$ cat src/rtl/defines_pkg.sv
// Shared definitions for the interrupt-to-trap arbiter: register map and FSM states.
package defines_pkg;

    localparam logic [1:0] ADDR_ENABLE  = 2'd0;
    localparam logic [1:0] ADDR_PENDING = 2'd1;
    localparam logic [1:0] ADDR_MODE    = 2'd2;
    localparam logic [1:0] ADDR_LAST_ID = 2'd3;

    typedef enum logic [1:0] {
        ST_IDLE = 2'd0,
        ST_REQ  = 2'd1,
        ST_GAP  = 2'd2
    } state_e;

endpackage

$ cat src/rtl/ex_irq_arb_if.sv
// Configuration bus and core trap handshake of the interrupt arbiter.
interface ex_irq_arb_if #(
    parameter int unsigned NSRC = 8
);
    localparam int unsigned IDW = $clog2(NSRC);

    logic            cfg_we;
    logic [1:0]      cfg_addr;
    logic [31:0]     cfg_wdata;
    logic [31:0]     cfg_rdata;
    logic            core_ex_trap_valid;
    logic            core_ex_trap_ready;
    logic [IDW-1:0]  trap_id_o;

    modport master (
        output cfg_we, cfg_addr, cfg_wdata, core_ex_trap_ready,
        input  cfg_rdata, core_ex_trap_valid, trap_id_o
    );

    modport slave (
        input  cfg_we, cfg_addr, cfg_wdata, core_ex_trap_ready,
        output cfg_rdata, core_ex_trap_valid, trap_id_o
    );

endinterface

$ cat src/rtl/irq_prio_sel.sv
// Rotating find-first selector: first set candidate at or after start_i, wrapping modulo NSRC.
module irq_prio_sel #(
    parameter int unsigned NSRC = 8,
    parameter int unsigned IDW  = 3
) (
    input  logic [NSRC-1:0] cand_i,
    input  logic [IDW-1:0]  start_i,
    output logic            found_c,
    output logic [IDW-1:0]  idx_c
);

    int unsigned pos;

    always_comb begin
        found_c = 1'b0;
        idx_c   = '0;
        pos     = 0;
        for (int unsigned k = 0; k < NSRC; k++) begin
            pos = (32'(start_i) + k) % NSRC;
            if (!found_c && cand_i[IDW'(pos)]) begin
                found_c = 1'b1;
                idx_c   = IDW'(pos);
            end
        end
    end

endmodule

$ cat src/rtl/ex_irq_arb.sv
// Interrupt arbiter: edge-detected pending sources, enable/mode registers, one trap
// request at a time towards the core with a fixed idle gap after every acceptance.
module ex_irq_arb
    import defines_pkg::*;
#(
    parameter int unsigned NSRC = 8,
    parameter int unsigned GAP  = 2
) (
    input  logic            clk,
    input  logic            rst,
    input  logic [NSRC-1:0] src_i,
    output logic            busy_o,
    ex_irq_arb_if.slave     bus
);

    localparam int unsigned    IDW    = $clog2(NSRC);
    localparam int unsigned    GW     = 4;
    localparam logic [IDW-1:0] ID_MAX = IDW'(NSRC - 1);

    state_e          state_q, state_d;
    logic [GW-1:0]   gap_cnt_q, gap_cnt_d;
    logic [NSRC-1:0] src_q, pend_q, pend_d, en_q, en_d;
    logic            mode_q, mode_d;
    logic [IDW-1:0]  last_id_q, last_id_d, trap_id_q, trap_id_d;
    logic            valid_q, valid_d, busy_q, busy_d;

    logic [NSRC-1:0] rise_c, cand_c, clr_c;
    logic [IDW-1:0]  start_c, sel_idx_c;
    logic            sel_found_c, ack_c;
    logic            unused_wdata;

    assign rise_c  = src_i & ~src_q;
    assign cand_c  = pend_q & en_q;
    assign ack_c   = (state_q == ST_REQ) && bus.core_ex_trap_ready;
    // Round-robin starts just after the last served source so it gets lowest priority.
    assign start_c = !mode_q              ? '0 :
                     (last_id_q == ID_MAX) ? '0 : IDW'(last_id_q + 1'b1);

    irq_prio_sel #(
        .NSRC (NSRC),
        .IDW  (IDW)
    ) u_sel (
        .cand_i  (cand_c),
        .start_i (start_c),
        .found_c (sel_found_c),
        .idx_c   (sel_idx_c)
    );

    always_ff @(posedge clk) begin
        if (rst) begin
            state_q   <= ST_IDLE;
            gap_cnt_q <= '0;
        end else begin
            state_q   <= state_d;
            gap_cnt_q <= gap_cnt_d;
        end
    end

    always_comb begin
        state_d   = state_q;
        gap_cnt_d = gap_cnt_q;
        unique case (state_q)
            ST_IDLE: if (sel_found_c) state_d = ST_REQ;
            ST_REQ: begin
                if (ack_c) begin
                    if (GAP == 0) begin
                        state_d = ST_IDLE;
                    end else begin
                        state_d   = ST_GAP;
                        gap_cnt_d = GW'(GAP - 1);
                    end
                end
            end
            ST_GAP: begin
                if (gap_cnt_q == '0) state_d = ST_IDLE;
                else                 gap_cnt_d = gap_cnt_q - 1'b1;
            end
            default: state_d = ST_IDLE;
        endcase
    end

    // A rising edge in the same cycle overrides any clear (W1C or acceptance).
    always_comb begin
        clr_c = '0;
        if (bus.cfg_we && bus.cfg_addr == ADDR_PENDING) clr_c = bus.cfg_wdata[NSRC-1:0];
        if (ack_c) clr_c[trap_id_q] = 1'b1;
        pend_d    = (pend_q & ~clr_c) | rise_c;
        en_d      = (bus.cfg_we && bus.cfg_addr == ADDR_ENABLE) ? bus.cfg_wdata[NSRC-1:0] : en_q;
        mode_d    = (bus.cfg_we && bus.cfg_addr == ADDR_MODE)   ? bus.cfg_wdata[0]         : mode_q;
        last_id_d = ack_c ? trap_id_q : last_id_q;
        trap_id_d = (state_q == ST_IDLE && sel_found_c) ? sel_idx_c : trap_id_q;
        valid_d   = (state_d == ST_REQ);
        busy_d    = (state_d != ST_IDLE);
    end

    always_ff @(posedge clk) begin
        if (rst) begin
            src_q     <= '0;
            pend_q    <= '0;
            en_q      <= '0;
            mode_q    <= 1'b0;
            last_id_q <= '0;
            trap_id_q <= '0;
            valid_q   <= 1'b0;
            busy_q    <= 1'b0;
        end else begin
            src_q     <= src_i;
            pend_q    <= pend_d;
            en_q      <= en_d;
            mode_q    <= mode_d;
            last_id_q <= last_id_d;
            trap_id_q <= trap_id_d;
            valid_q   <= valid_d;
            busy_q    <= busy_d;
        end
    end

    always_comb begin
        bus.cfg_rdata = '0;
        unique case (bus.cfg_addr)
            ADDR_ENABLE:  bus.cfg_rdata = 32'(en_q);
            ADDR_PENDING: bus.cfg_rdata = 32'(pend_q);
            ADDR_MODE:    bus.cfg_rdata = 32'(mode_q);
            ADDR_LAST_ID: bus.cfg_rdata = 32'(last_id_q);
        endcase
    end

    assign bus.core_ex_trap_valid = valid_q;
    assign bus.trap_id_o          = trap_id_q;
    assign busy_o                 = busy_q;
    assign unused_wdata           = ^bus.cfg_wdata;

endmodule

$ cat src/flat_wrapper.sv
// flat-port wrapper written by rule: the top's interface ports become plain ports
module ex_irq_arb_flat import defines_pkg::*;
#(
    parameter int unsigned NSRC = 8,
    parameter int unsigned GAP  = 2
)
  (clk, rst, src_i, busy_o, bus_cfg_we, bus_cfg_addr, bus_cfg_wdata, bus_core_ex_trap_ready, bus_cfg_rdata, bus_core_ex_trap_valid, bus_trap_id_o);
  ex_irq_arb_if #(.NSRC(NSRC)) bus_i ();
  input  logic clk;
  input  logic rst;
  input  logic [NSRC-1:0] src_i;
  output logic busy_o;
  input wire logic [$bits(bus_i.cfg_we)-1:0] bus_cfg_we;
  input wire logic [$bits(bus_i.cfg_addr)-1:0] bus_cfg_addr;
  input wire logic [$bits(bus_i.cfg_wdata)-1:0] bus_cfg_wdata;
  input wire logic [$bits(bus_i.core_ex_trap_ready)-1:0] bus_core_ex_trap_ready;
  output wire logic [$bits(bus_i.cfg_rdata)-1:0] bus_cfg_rdata;
  output wire logic [$bits(bus_i.core_ex_trap_valid)-1:0] bus_core_ex_trap_valid;
  output wire logic [$bits(bus_i.trap_id_o)-1:0] bus_trap_id_o;
  assign bus_i.cfg_we = bus_cfg_we;
  assign bus_i.cfg_addr = bus_cfg_addr;
  assign bus_i.cfg_wdata = bus_cfg_wdata;
  assign bus_i.core_ex_trap_ready = bus_core_ex_trap_ready;
  assign bus_cfg_rdata = bus_i.cfg_rdata;
  assign bus_core_ex_trap_valid = bus_i.core_ex_trap_valid;
  assign bus_trap_id_o = bus_i.trap_id_o;
  ex_irq_arb #(.NSRC(NSRC), .GAP(GAP)) u_core (.clk(clk), .rst(rst), .src_i(src_i), .busy_o(busy_o), .bus(bus_i));
endmodule
$ cat config.mk
export PLATFORM = ihp-sg13g2
export DESIGN_NAME = ex_irq_arb_flat
export DESIGN_NICKNAME = d
export VERILOG_FILES = /design/src/rtl/defines_pkg.sv /design/src/rtl/ex_irq_arb_if.sv /design/src/rtl/irq_prio_sel.sv /design/src/rtl/ex_irq_arb.sv /design/src/flat_wrapper.sv
export SDC_FILE = /design/constraint.sdc
export NUM_CORES = 1
export LEC_CHECK = 0
export BUFFER_PORTS_ARGS = -buffer_cell sg13g2_buf_4
export CORE_MARGIN = 25
export CORE_UTILIZATION = 55
export DETAILED_ROUTE_END_ITERATION = 16
export GPL_ROUTABILITY_DRIVEN = 0
export MAX_ROUTING_LAYER = Metal4
export PLACE_DENSITY_LB_ADDON = 0.08
export RECOVER_POWER = 25
export SETUP_SLACK_MARGIN = 0.4
export SLEW_MARGIN = 20
export SYNTH_ARGS = -nofsm -noshare
export SYNTH_HDL_FRONTEND = slang
export SYNTH_SLANG_ARGS = --single-unit
$ cat constraint.sdc
create_clock -name clk -period 2.3 [get_ports clk]
set_clock_uncertainty 0.15 [all_clocks]
set_input_delay 0.69 -clock clk [delete_from_list [all_inputs] [get_ports clk]]
set_output_delay 0.69 -clock clk [all_outputs]
set_load 0.01 [all_outputs]
=== After elaboration in Yosys (flattened, before gate mapping) ===
Index checks and enable logic that the tools add are counted.

* Bits in registers: 39
* Input port bits: 46
* Output and inout bits: 37
* Word-level logic and storage cells: 117

* Magnitude comparators: 10
* Add/subtract/negate cells: 9
* Bitwise gates (word level): 7
* Equality and inequality tests: 9
* Reduce and logical (&&, ||, !) cells: 26
* Mux-type cells: 46

{| class="wikitable"
|+ Operators with widths
! kind !! number
|-
| 32-bit one-hot mux with 4 select lines || 1
|-
| 3-bit by 4-bit < comparator with 1-bit output, second input constant || 9
|-
| 3-bit two-way mux || 10
|-
| 8-bit bitwise AND || 3
|-
| 1-bit binary-select mux with 3-bit select || 8
|-
| 1-bit two-way mux || 17
|-
| 8-bit two-way mux || 2
|-
| 8-bit inverter || 2
|-
| 8-bit bitwise OR || 2
|-
| 1-bit logical AND || 13
|-
| 3-bit adder, second input constant || 4
|-
| 4-bit two-way mux || 2
|-
| 4-bit one-hot mux with 2 select lines || 1
|-
| 1-bit zero test || 7
|-
| 3-bit by 1-bit adder with 3-bit output, second input constant || 2
|-
| 3-bit by 2-bit adder with 3-bit output, second input constant || 2
|-
| 2-bit by 1-bit == test with 1-bit output, second input constant || 3
|-
| 2-bit == test, second input constant || 3
|-
| 2-bit two-way mux || 3
|-
| 2-bit one-hot mux with 3 select lines || 1
|-
| 2-bit zero test || 2
|-
| 4-bit zero test || 1
|-
| 2-bit nonzero test || 2
|-
| 4-bit by 1-bit subtractor with 4-bit output, second input constant || 1
|-
| 6 further kinds || 6
|}

=== Depth between registers and ports, before layout ===
Gate-level depths: netlist of run 1.

* Depth after elaboration: 30
* Gate-level depth with buffers: 10
* Mapped depth without buffers: 8

=== Modules after synthesis ===
Synthesis of run 1 repeated with hierarchy kept, for this count alone.

* Cells, all modules: 409
* Area, all modules: 5658.8 um^2

{| class="wikitable"
|+ By module, submodules not included
! module !! seq. area each (um^2) !! instances !! cells each !! area each (um^2)
|-
| ex_irq_arb || 1861.6 || 1 || 250 || 3804.7
|-
| irq_prio_sel || 0.0 || 1 || 159 || 1854.1
|}

=== Worst setup path after synthesis of run 1 ===
OpenSTA, ideal clock, no wires.

* Path type: input -> output
* From: input port bus_cfg_addr[1]
* To: output port bus_cfg_rdata[2]
* Required time: 1.460 ns
* Path slack: 0.298 ns
* Cell stages on the path: 4
* Data arrival time: 1.162 ns
* Path buffers: 1
* Cell sequence: buf_1 > mux2_1 > a22oi_1 > inv_1

* Longest elaborated chain between the ends: 2
* Elaborated cells between the ends (all ways): 5
* Those cells by class: 3 x eq/ne; 1 x mux; 1 x reduce/logical

{| class="wikitable"
|+ Ends and longest elaborated chain
! what !! RTL line !! text
|-
| from (decl) || flat_wrapper.sv:14 || <nowiki>input wire logic [$bits(bus_i.cfg_addr)-1:0] bus_cfg_addr;</nowiki>
|-
| 2-bit == test (tied with other cells) || ex_irq_arb.sv:120 || <nowiki>unique case (bus.cfg_addr)</nowiki>
|-
| 32-bit one-hot mux with 4 select lines * || ex_irq_arb.sv:120 ||
|-
| to (decl) || flat_wrapper.sv:17 || <nowiki>output wire logic [$bits(bus_i.cfg_rdata)-1:0] bus_cfg_rdata;</nowiki>
|}

Mark *: on every way between the ends. The rest lies on a longest branch, timed or not. The select of a mux whose other input is x is not followed.

=== Worst setup path after layout of run 1 ===
* From: input port bus_cfg_addr[1]
* To: output port bus_cfg_rdata[6]

Same word-level chain as after synthesis.

==> flow_metrics.env, run 1 <==
export IMPL_status="finished, final reports clean"
export IMPL_crit_slowest_cell="buf_1"
export IMPL_cts_root_buf="buf_4"
export IMPL_setup_viol=0
export IMPL_clkTransAtPathRegs_ns=0.04
export IMPL_tightest_slew_ns=0.318
export IMPL_irDropWorstVdd_uv=2220
export IMPL_cts_tree="done"
export IMPL_area_growth_pct=26.4
export IMPL_antenna_found_initial=0
export IMPL_crit_reg2reg_launch="u_core.last_id_q[0]"
export IMPL_numClockSinks=38
export IMPL_synth_top_area_share_pct=36.2
export IMPL_cp_startpoint="bus_cfg_addr[1]"
export IMPL_min_path_type="reg2reg"
export IMPL_min_from="u_core.src_q[3]"
export IMPL_r2r_end="u_core.bus.trap_id_o[1]"
export IMPL_grt_max_degree=9
export IMPL_postCtsHoldBufs=0
export IMPL_grt_overflow=0
export IMPL_vias=2682
export IMPL_netlist_top_cells_count="nand2_1 (58), dfrbpq_1 (38), a21oi_1 (33), buf_1 (33), nand2b_1 (27)"
export IMPL_drive_above_1_share_pct=14.0
export IMPL_nFillCells=439
export IMPL_core_area_um2=9070
export IMPL_ys_ff_latch=38
export IMPL_clk_latency_ns=0.22
export IMPL_die_y_um=147
export IMPL_totalWireLength_um=11200
export IMPL_diodes=0
export IMPL_slew_violations=0
export IMPL_setup_worst_path_end_class="output pin"
export IMPL_synth_area_leaders="dfrbpq_1 (36%), nand2_1 (8.2%), mux2_1 (8.1%), mux4_1 (6.7%), a21oi_1 (5.8%)"
export IMPL_p_per_area_nw_per_um2=228
export IMPL_cts_max_level=3
export IMPL_cts_buffers_inserted=9
export IMPL_io_buffer_count=34
export IMPL_power_uw=1480
export IMPL_hold_viol=0
export IMPL_syn_inst=361
export IMPL_start_kind="input pin"
export IMPL_min_period_over_period_pct=86.3
export IMPL_drtIter0Drc=199
export IMPL_die_area_um2=21500
export IMPL_endpoint="bus_cfg_rdata[6]"
export IMPL_crit_chain="buf_16, buf_1, a21oi_1, buf_4"
export IMPL_die_w_um=147
export IMPL_r2r_slack_ns=0.46
export IMPL_start_util_pct=56.7
export IMPL_period_minus_slack_ns=1.98
export IMPL_yosysMostFrequentCell="nand2_1"
export IMPL_critPathBufInv=3
export IMPL_crit_cells=4
export IMPL_relSlewSlack_pct=87.3
export IMPL_grt_pass1_wl_um=16900
export IMPL_drtPass1Iterations=4
export IMPL_grt_usage_pct=9.59
export IMPL_n_tap_cell=0
export IMPL_fanout_violations=0
export IMPL_maxCapViolCount=0
export IMPL_drc_errors=0
export IMPL_antenna_left=0
export IMPL_crit_type="in2out"
export IMPL_ys_seq_area_share_pct=36.2
export IMPL_ys_flop_type="dfrbpq_1"
export IMPL_wl_per_cell_um=23.6
export IMPL_cp_required_ns=1.46
export IMPL_cts_buffer_depth=2
export IMPL_syn_area_per_cell_um2=14.3
export IMPL_rsz0062_at_grt="true"
export IMPL_worstRegToRegCells=12
export IMPL_synth_cell_types=30
export IMPL_critPathTopFamily="buffers and inverters"
export IMPL_place_detailed_hpwl_um=8740
export IMPL_num_rows=25
export IMPL_leakagePower_uw=0.200
export IMPL_nets=519
export IMPL_grt_pass1_vias=2666
export IMPL_fmax_mhz=504
export IMPL_crit_path_max_incr_delay_ns=0.15
export IMPL_synthesis_area_um2=5150
export IMPL_num_io_pins=83
export IMPL_vias_per_cell=5.67
export IMPL_yosysWarnings=1
export IMPL_worstPathMaxFanout=7
export IMPL_setup_tns_ns=0
export IMPL_yosysTopAreaCell="dfrbpq_1"
export IMPL_arrival_ns=1.14
[worst register-to-register path, stage delays in order, from the launching register on]
cell and delay [ns]:
dfrbpq_2 0.20, nand2b_2 0.10, buf_2 0.10, buf_8 0.09
mux2_2 0.19, buf_1 0.09, mux4_1 0.26, nand3_1 0.06
buf_4 0.10, nand2b_1 0.07, a22oi_1 0.07, a22oi_1 0.14
a21oi_1 0.09
[sequential cells by signal, summed over array words and instances (netlist names)]
register	count
u_core.en_q	8
u_core.pend_q	8
u_core.src_q	8
u_core.gap_cnt_q	4
u_core.bus.trap_id_o	3
u_core.last_id_q	3
u_core.bus.core_ex_trap_valid	1
u_core.busy_o	1
u_core.mode_q	1
u_core.state_q	1
[through the flow]
step	instances	hold WS (ns)	worst slack [ns]	cell area [µm²]	util, %
floorplan	421	0.136	0.404	5620	-
detailed placement	430	0.148	0.230	5870	64.7
finish	473	0.155	0.315	6500	71.7
global route	473	0.178	0.274	6500	71.7
global placement	430	0.144	0.266	5870	64.7
CTS	449	0.162	0.300	6210	68.5
[cell type report]
class | instances | area [µm²] | share of cell area, %
clock inverter | 2 | 10.9 | 0.167
inverter | 9 | 49.0 | 0.753
sequential | 38 | 1870 | 28.7
clock buffer | 9 | 131 | 2.01
timing repair buffer | 82 | 1070 | 16.5
tie | 62 | 450 | 6.92
multi-input combinational | 271 | 2920 | 44.9
[where the power goes]
group	switching, µW	internal [µW]
combinational	105	118
clock	148	146
sequential	25.1	937
total	278	1200
[what timing repair did]
action | 4_1_cts | 5_1_grt
resized for setup | 15 | 20
pin swaps | 5 | 15
setup endpoints to repair | 13 | 13
setup buffers | 8 | 24
[worst min-delay path by stage]
| stage | end | slack [ns] | cells after the start |
|---|---|---|---|
| 5_1_grt | u_core.pend_q[5] | 0.18 | 2 |
| 2_1_floorplan | u_core.pend_q[3] | 0.14 | 2 |
| 6_report | u_core.pend_q[3] | 0.16 | 2 |
| 3_3_place_gp | u_core.pend_q[7] | 0.14 | 2 |
| 3_5_place_dp | u_core.pend_q[7] | 0.15 | 2 |
| 4_1_cts | u_core.pend_q[7] | 0.16 | 2 |
[routing by layer]
metal | vias to the layer above | routed length (µm) | global-route usage [%]
Metal2 | 1217 | 6120 | 18.0
Metal1 | 1409 | - | -
Metal5 | - | 0 | -
Metal4 | 0 | 321 | 0.234
Metal3 | 56 | 4730 | 10.3
[cell families after synthesis]
logic type / after synthesis / synth area share [%]
other cells: 2 / 0.282
simple gates: 174 / 28.4
flops: 38 / 36.2
compound gates: 62 / 11.7
mux: 34 / 15.6
xor+xnor: 1 / 0.282
buf+inv: 50 / 7.58
[placed cells by master (no fill, tap or decap), types with 6 or more instances in the layout]
| cell type | n |
|---|---|
| nand2b_1 | 27 |
| a22oi_1 | 8 |
| nor2b_1 | 16 |
| mux2_1 | 19 |
| mux4_1 | 9 |
| buf_4 | 31 |
| and2_1 | 16 |
| mux2_2 | 6 |
| nand3_1 | 12 |
| nor2_1 | 22 |
| a21oi_1 | 29 |
| o21ai_1 | 16 |
| dfrbpq_1 | 35 |
| tielo | 24 |
| nand2_1 | 57 |
| dlygate4sd2_1 | 6 |
| buf_8 | 7 |
| tiehi | 38 |
| inv_1 | 11 |
| buf_1 | 38 |
Note: power is estimated with default switching activity, not from simulation.
==> run 2, diff against run 1 <==
--- a/config.mk
+++ b/config.mk
@@ -7,7 +7,7 @@
 export LEC_CHECK = 0
 export BUFFER_PORTS_ARGS = -buffer_cell sg13g2_buf_4
 export CORE_MARGIN = 25
-export CORE_UTILIZATION = 55
+export CORE_UTILIZATION = 50
 export DETAILED_ROUTE_END_ITERATION = 16
 export GPL_ROUTABILITY_DRIVEN = 0
 export MAX_ROUTING_LAYER = Metal4
==> constraint.sdc (replaced) <==
create_clock -name clk -period 1.8 [get_ports clk]
set_clock_uncertainty 0.15 [all_clocks]
set_input_delay 0.54 -clock clk [delete_from_list [all_inputs] [get_ports clk]]
set_output_delay 0.54 -clock clk [all_outputs]
set_load 0.01 [all_outputs]
==> flow_metrics.env, run 2 (synthesis results as in run 1) <==
export IMPL_status="finished with violations"
export IMPL_violations="setup timing"
export IMPL_core_area_um2=9910
export IMPL_clk_latency_ns=0.23
export IMPL_leakagePower_uw=0.237
export IMPL_p_sw_share_pct=18.8
export IMPL_pwr_share_clk_pct=21.0
export IMPL_area_growth_pct=34.5
export IMPL_power_frac_comb_pct=16.2
export IMPL_cellInternalPower_uw=1590
export IMPL_multiInputGateArea_um2=2940
export IMPL_antenna_left=0
export IMPL_dp_cells=466
export IMPL_totalWireLength_um=11700
export IMPL_register_area_um2=1870
export IMPL_antenna_found_initial=0
export IMPL_cp_required_ns=1.75
export IMPL_r2r_slack_ns=-0.004
export IMPL_finalInstanceArea_um2=6920
export IMPL_reg_top3="u_core.en_q x8, u_core.pend_q x8, u_core.src_q x8"
export IMPL_final_common_cell="buf_1"
export IMPL_final_cell_count_no_fill=507
export IMPL_whs_ns=0.159
export IMPL_place_area_um2=6190
export IMPL_worstPathMaxFanout=8
export IMPL_slew_violations=0
export IMPL_n_tap_cell=0
export IMPL_p_per_area_nw_per_um2=283
export IMPL_grt_overflow=0
export IMPL_cts_buffer_depth=2
export IMPL_period_minus_slack_ns=1.80
export IMPL_grt_pass1_wl_um=18300
export IMPL_maxCapViolCount=0
export IMPL_nets=548
export IMPL_io_buffer_count=34
export IMPL_cts_max_level=3
export IMPL_diodes=0
export IMPL_vias_per_cell=5.52
export IMPL_drc_errors=0
export IMPL_nFillCells=474
export IMPL_num_io_pins=83
export IMPL_worstRegToRegCells=11
export IMPL_relSlewSlack_pct=87.7
export IMPL_final_cell_mix="buf_1 (68), nand2_1 (55), tiehi (38)"
export IMPL_p_sw_uw=367
export IMPL_cts_root_buf="buf_4"
export IMPL_cts_buffers_inserted=9
export IMPL_postLayoutSetupSlackWorst_ns=-0.00433
export IMPL_wl_per_cell_um=23.0
export IMPL_start_kind="register"
export IMPL_drtPass1Iterations=4
export IMPL_power_frac_seq_pct=62.8
export IMPL_numClockSinks=38
export IMPL_start_util_pct=51.9
export IMPL_setup_viol=2
export IMPL_rsz0062_at_grt="true"
export IMPL_die_area_um2=22900
export IMPL_vias=2799
export IMPL_drtIter0Drc=217
export IMPL_setup_worst_path_end_class="register"
export IMPL_holdPathStages=2
export IMPL_crit_type="reg2reg"
export IMPL_die_y_um=151
export IMPL_hold_viol=0
export IMPL_clkTransAtPathRegs_ns=0.04
export IMPL_die_w_um=151
export IMPL_min_period_over_period_pct=100
export IMPL_arrival_ns=1.75
export IMPL_grt_pass1_vias=2871
export IMPL_cts_tree="done"
export IMPL_place_detailed_hpwl_um=9440
export IMPL_grt_usage_pct=9.60
export IMPL_fmax_mhz=554
export IMPL_num_rows=26
export IMPL_min_path_type="reg2reg"
export IMPL_irDropWorstVdd_uv=6670
export IMPL_tightest_slew_ns=0.309
export IMPL_grt_max_degree=9
export IMPL_fanout_violations=0
export IMPL_drive_above_1_share_pct=15.2
run 2: layout make-up:
| class | count | share of cell area, % |
|---|---|---|
| multi-input cells | 271 | 42.5 |
| flip-flops and latches | 38 | 27.0 |
| repair buffers | 111 | 20.7 |
| tie cells | 62 | 6.50 |
| clock buffers | 14 | 2.41 |
| inverters | 9 | 0.708 |
| clock inverters | 2 | 0.157 |
run 2: critical path: stages (launching register included):
cell and delay [ns]:
dfrbpq_2 0.18, nand2b_2 0.17, buf_8 0.12, buf_1 0.07, mux2_1 0.14, mux4_1 0.19
a221oi_1 0.16, and2_2 0.18, a21oi_2 0.08, buf_4 0.10, o21ai_1 0.09, a21oi_1 0.05
run 2: worst paths after layout:
path	start	end
hold / removal	u_core.src_q[5]	u_core.pend_q[5]
setup / recovery	u_core.last_id_q[0]	u_core.bus.trap_id_o[1]
hold reg to reg	u_core.src_q[5]	u_core.pend_q[5]
setup reg to reg	u_core.last_id_q[0]	u_core.bus.trap_id_o[1]
run 2: stage by stage:
stage | total power (µW) | TNS, ns | util, % | setup slack, ns
5_1_grt | 2050 | -0.454 | 69.9 | -0.118
3_5_place_dp | 1500 | -0.0331 | 62.5 | -0.0199
2_1_floorplan | 1410 | 0 | - | 0.103
4_1_cts | 1940 | 0 | 67.2 | 0.000585
3_3_place_gp | 1500 | 0 | 62.5 | 0.0341
6_report | 1960 | -0.00794 | 69.9 | -0.00433
run 2: repair_timing:
action / 4_1_cts / 5_1_grt
resized for setup: 18 / 23
endpoints found under the setup margin: 13 / 14
gates cloned: 0 / 0
setup buffers: 15 / 10
hold buffers: 0 / 0
pin swaps: 11 / 5
run 2: metal layers:
| metal | vias up | wire length (µm) | global-route usage (%) |
|---|---|---|---|
| Metal5 | - | 0 | - |
| Metal4 | 0 | 756 | 0.329 |
| Metal3 | 95 | 4940 | 10.5 |
| Metal2 | 1224 | 5950 | 17.8 |
| Metal1 | 1480 | - | - |
run 2: power by group through the flow:
stage	clock network, µW	logic [µW]	registers, µW
3_5_place_dp	0	262	1240
4_1_cts	428	288	1230
2_1_floorplan	0	182	1230
6_report	412	316	1230
5_1_grt	472	348	1230
3_3_place_gp	0	256	1240
==> run 3, diff against run 2 <==
--- a/config.mk
+++ b/config.mk
@@ -6,7 +6,7 @@
 export NUM_CORES = 1
 export LEC_CHECK = 0
 export BUFFER_PORTS_ARGS = -buffer_cell sg13g2_buf_4
-export CORE_MARGIN = 25
+export CORE_MARGIN = 20
 export CORE_UTILIZATION = 50
 export DETAILED_ROUTE_END_ITERATION = 16
 export GPL_ROUTABILITY_DRIVEN = 0
==> flow_metrics.env, run 3 (synthesis results as in run 1) <==
export IMPL_status="finished, final reports clean"
export IMPL_r2r_end="u_core.bus.trap_id_o[1]"
export IMPL_grt_pass1_wl_um=17400
export IMPL_fmax_mhz=561
export IMPL_die_area_um2=20000
export IMPL_maxCapViolCount=0
export IMPL_cts_buffers_inserted=9
export IMPL_endpoint="u_core.bus.trap_id_o[1]"
export IMPL_use_metal3_pct=11.5
export IMPL_drive_above_1_share_pct=15.1
export IMPL_grtUsagemetal2_pct=20.4
export IMPL_fanout_violations=0
export IMPL_clk_latency_ns=0.22
export IMPL_grt_pass1_vias=2865
export IMPL_dp_cells=476
export IMPL_drc_errors=0
export IMPL_start_kind="register"
export IMPL_wl_per_cell_um=22.0
export IMPL_wl_metal4_um=475
export IMPL_finalInstanceArea_um2=6770
export IMPL_n_tap_cell=0
export IMPL_period_minus_slack_ns=1.78
export IMPL_final_cell_count_no_fill=498
export IMPL_crit_slowest_cell="mux4_1"
export IMPL_min_path_type="reg2reg"
export IMPL_worstRegToRegCells=11
export IMPL_reg_top3="u_core.en_q x8, u_core.pend_q x8, u_core.src_q x8"
export IMPL_cp_startpoint="u_core.last_id_q[0]"
export IMPL_post_place_ws_ns=-0.0541
export IMPL_metal2Wirelength_um=5870
export IMPL_multiInputGateArea_um2=2930
export IMPL_num_rows=26
export IMPL_cp_required_ns=1.75
export IMPL_cts_root_buf="buf_4"
export IMPL_cts_buffer_depth=2
export IMPL_r2r_slack_ns=0.02
export IMPL_slew_violations=0
export IMPL_vias_per_cell=5.45
export IMPL_grtUsagemetal4_pct=0.402
export IMPL_io_buffer_count=34
export IMPL_crit_type="reg2reg"
export IMPL_tightest_slew_ns=0.324
export IMPL_antenna_found_initial=0
export IMPL_grt_usage_pct=10.9
export IMPL_clkTransAtPathRegs_ns=0.04
export IMPL_leakagePower_uw=0.240
export IMPL_metal3_length_um=4610
export IMPL_num_io_pins=83
export IMPL_hold_viol=0
export IMPL_numClockSinks=38
export IMPL_crit_path_max_incr_delay_ns=0.21
export IMPL_cp_common_cell="a22oi_1"
export IMPL_rsz0062_at_grt="true"
export IMPL_p_per_area_nw_per_um2=287
export IMPL_area_growth_pct=31.6
export IMPL_busiest_layer="Metal2"
export IMPL_die_w_um=141
export IMPL_grt_max_degree=9
export IMPL_setup_worst_path_end_class="register"
export IMPL_nFillCells=505
export IMPL_relSlewSlack_pct=87.1
export IMPL_register_area_um2=1870
export IMPL_diodes=0
export IMPL_die_y_um=141
export IMPL_final_common_cell="nand2_1"
export IMPL_core_area_um2=9950
export IMPL_vias=2714
export IMPL_irDropWorstVdd_uv=3120
export IMPL_drtIter0Drc=151
export IMPL_grt_overflow=0
export IMPL_place_detailed_hpwl_um=9190
export IMPL_totalWireLength_um=11000
export IMPL_place_area_um2=6270
export IMPL_power_uw=1940
export IMPL_final_cell_mix="nand2_1 (56), buf_1 (55), tiehi (38)"
export IMPL_postLayoutSetupSlackWorst_ns=0.0180
export IMPL_start_util_pct=51.7
export IMPL_setup_tns_ns=0
export IMPL_cts_tree="done"
export IMPL_crit_chain="nand2b_2, buf_8, mux2_1, buf_2, mux4_1, nand3_1, buf_4, nand2b_1, a22oi_1, a22oi_1, a21oi_1"
export IMPL_postCtsHoldBufs=0
export IMPL_worstPathMaxFanout=6
export IMPL_crit_reg2reg_launch="u_core.last_id_q[0]"
export IMPL_min_period_over_period_pct=99.0
export IMPL_cts_max_level=3
export IMPL_arrival_ns=1.73
export IMPL_nets=539
export IMPL_drtPass1Iterations=4
export IMPL_setup_viol=0
export IMPL_antenna_left=0
-- run 3: cell types whose count changed in the layout (fill, tap and decap cells not counted), moves of 2 or more --
cell / delta
buf_1: -13
buf_2: +7
buf_8: -3
dfrbpq_1: +2
dfrbpq_2: -2
mux2_1: +2
mux2_2: -2
-- run 3: area by class of cell --
type	count	area share (%)
Multi-Input combinational cell	271	43.2
Clock inverter	2	0.161
Tie cell	62	6.65
Sequential cell	38	27.5
Timing Repair Buffer	102	19.2
Inverter	9	0.723
Clock buffer	14	2.47
-- run 3: worst min-delay path by stage --
stage | slack [ns] | from | endpoint | cells past startpoint
floorplan | 0.14 | u_core.pend_q[3] | u_core.pend_q[3] | 2
global placement | 0.14 | u_core.src_q[5] | u_core.pend_q[5] | 2
detailed placement | 0.15 | u_core.src_q[7] | u_core.pend_q[7] | 2
CTS | 0.16 | u_core.src_q[7] | u_core.pend_q[7] | 2
global route | 0.18 | u_core.src_q[7] | u_core.pend_q[7] | 2
finish | 0.16 | u_core.src_q[7] | u_core.pend_q[7] | 2
-- run 3: routing by layer --
| layer | vias to the layer above | share of wire [%] |
|---|---|---|
| Metal1 | 1460 | - |
| Metal2 | 1179 | 54 |
| Metal5 | - | 0 |
| Metal3 | 75 | 42 |
| Metal4 | 0 | 4.3 |
-- run 3: where the power goes --
part	internal [µW]	switching (µW)	total [µW]
logic	162	138	300
registers	1200	31.0	1230
clock network	217	194	411
-- run 3: stage by stage --
stage               hold slack (ns)  utilization [%]
floorplan                     0.136                -
global placement              0.143             63.0
detailed placement            0.146             63.0
CTS                           0.158             66.2
global route                  0.177             68.0
finish                        0.161             68.0
-- run 3: critical path: cells and delay by family, from the launching register on --
family,cells,cell delay (ns)
simple gates,3,0.33
buf+inv,3,0.32
mux,2,0.37
flops,1,0.18
compound gates,3,0.31
-- run 3: timing repair --
item | in CTS | in global routing
cloned | 0 | 0
setup endpoints to repair | 13 | 13
pin swaps | 10 | 8
setup buffers | 5 | 1
gates resized for setup | 13 | 18
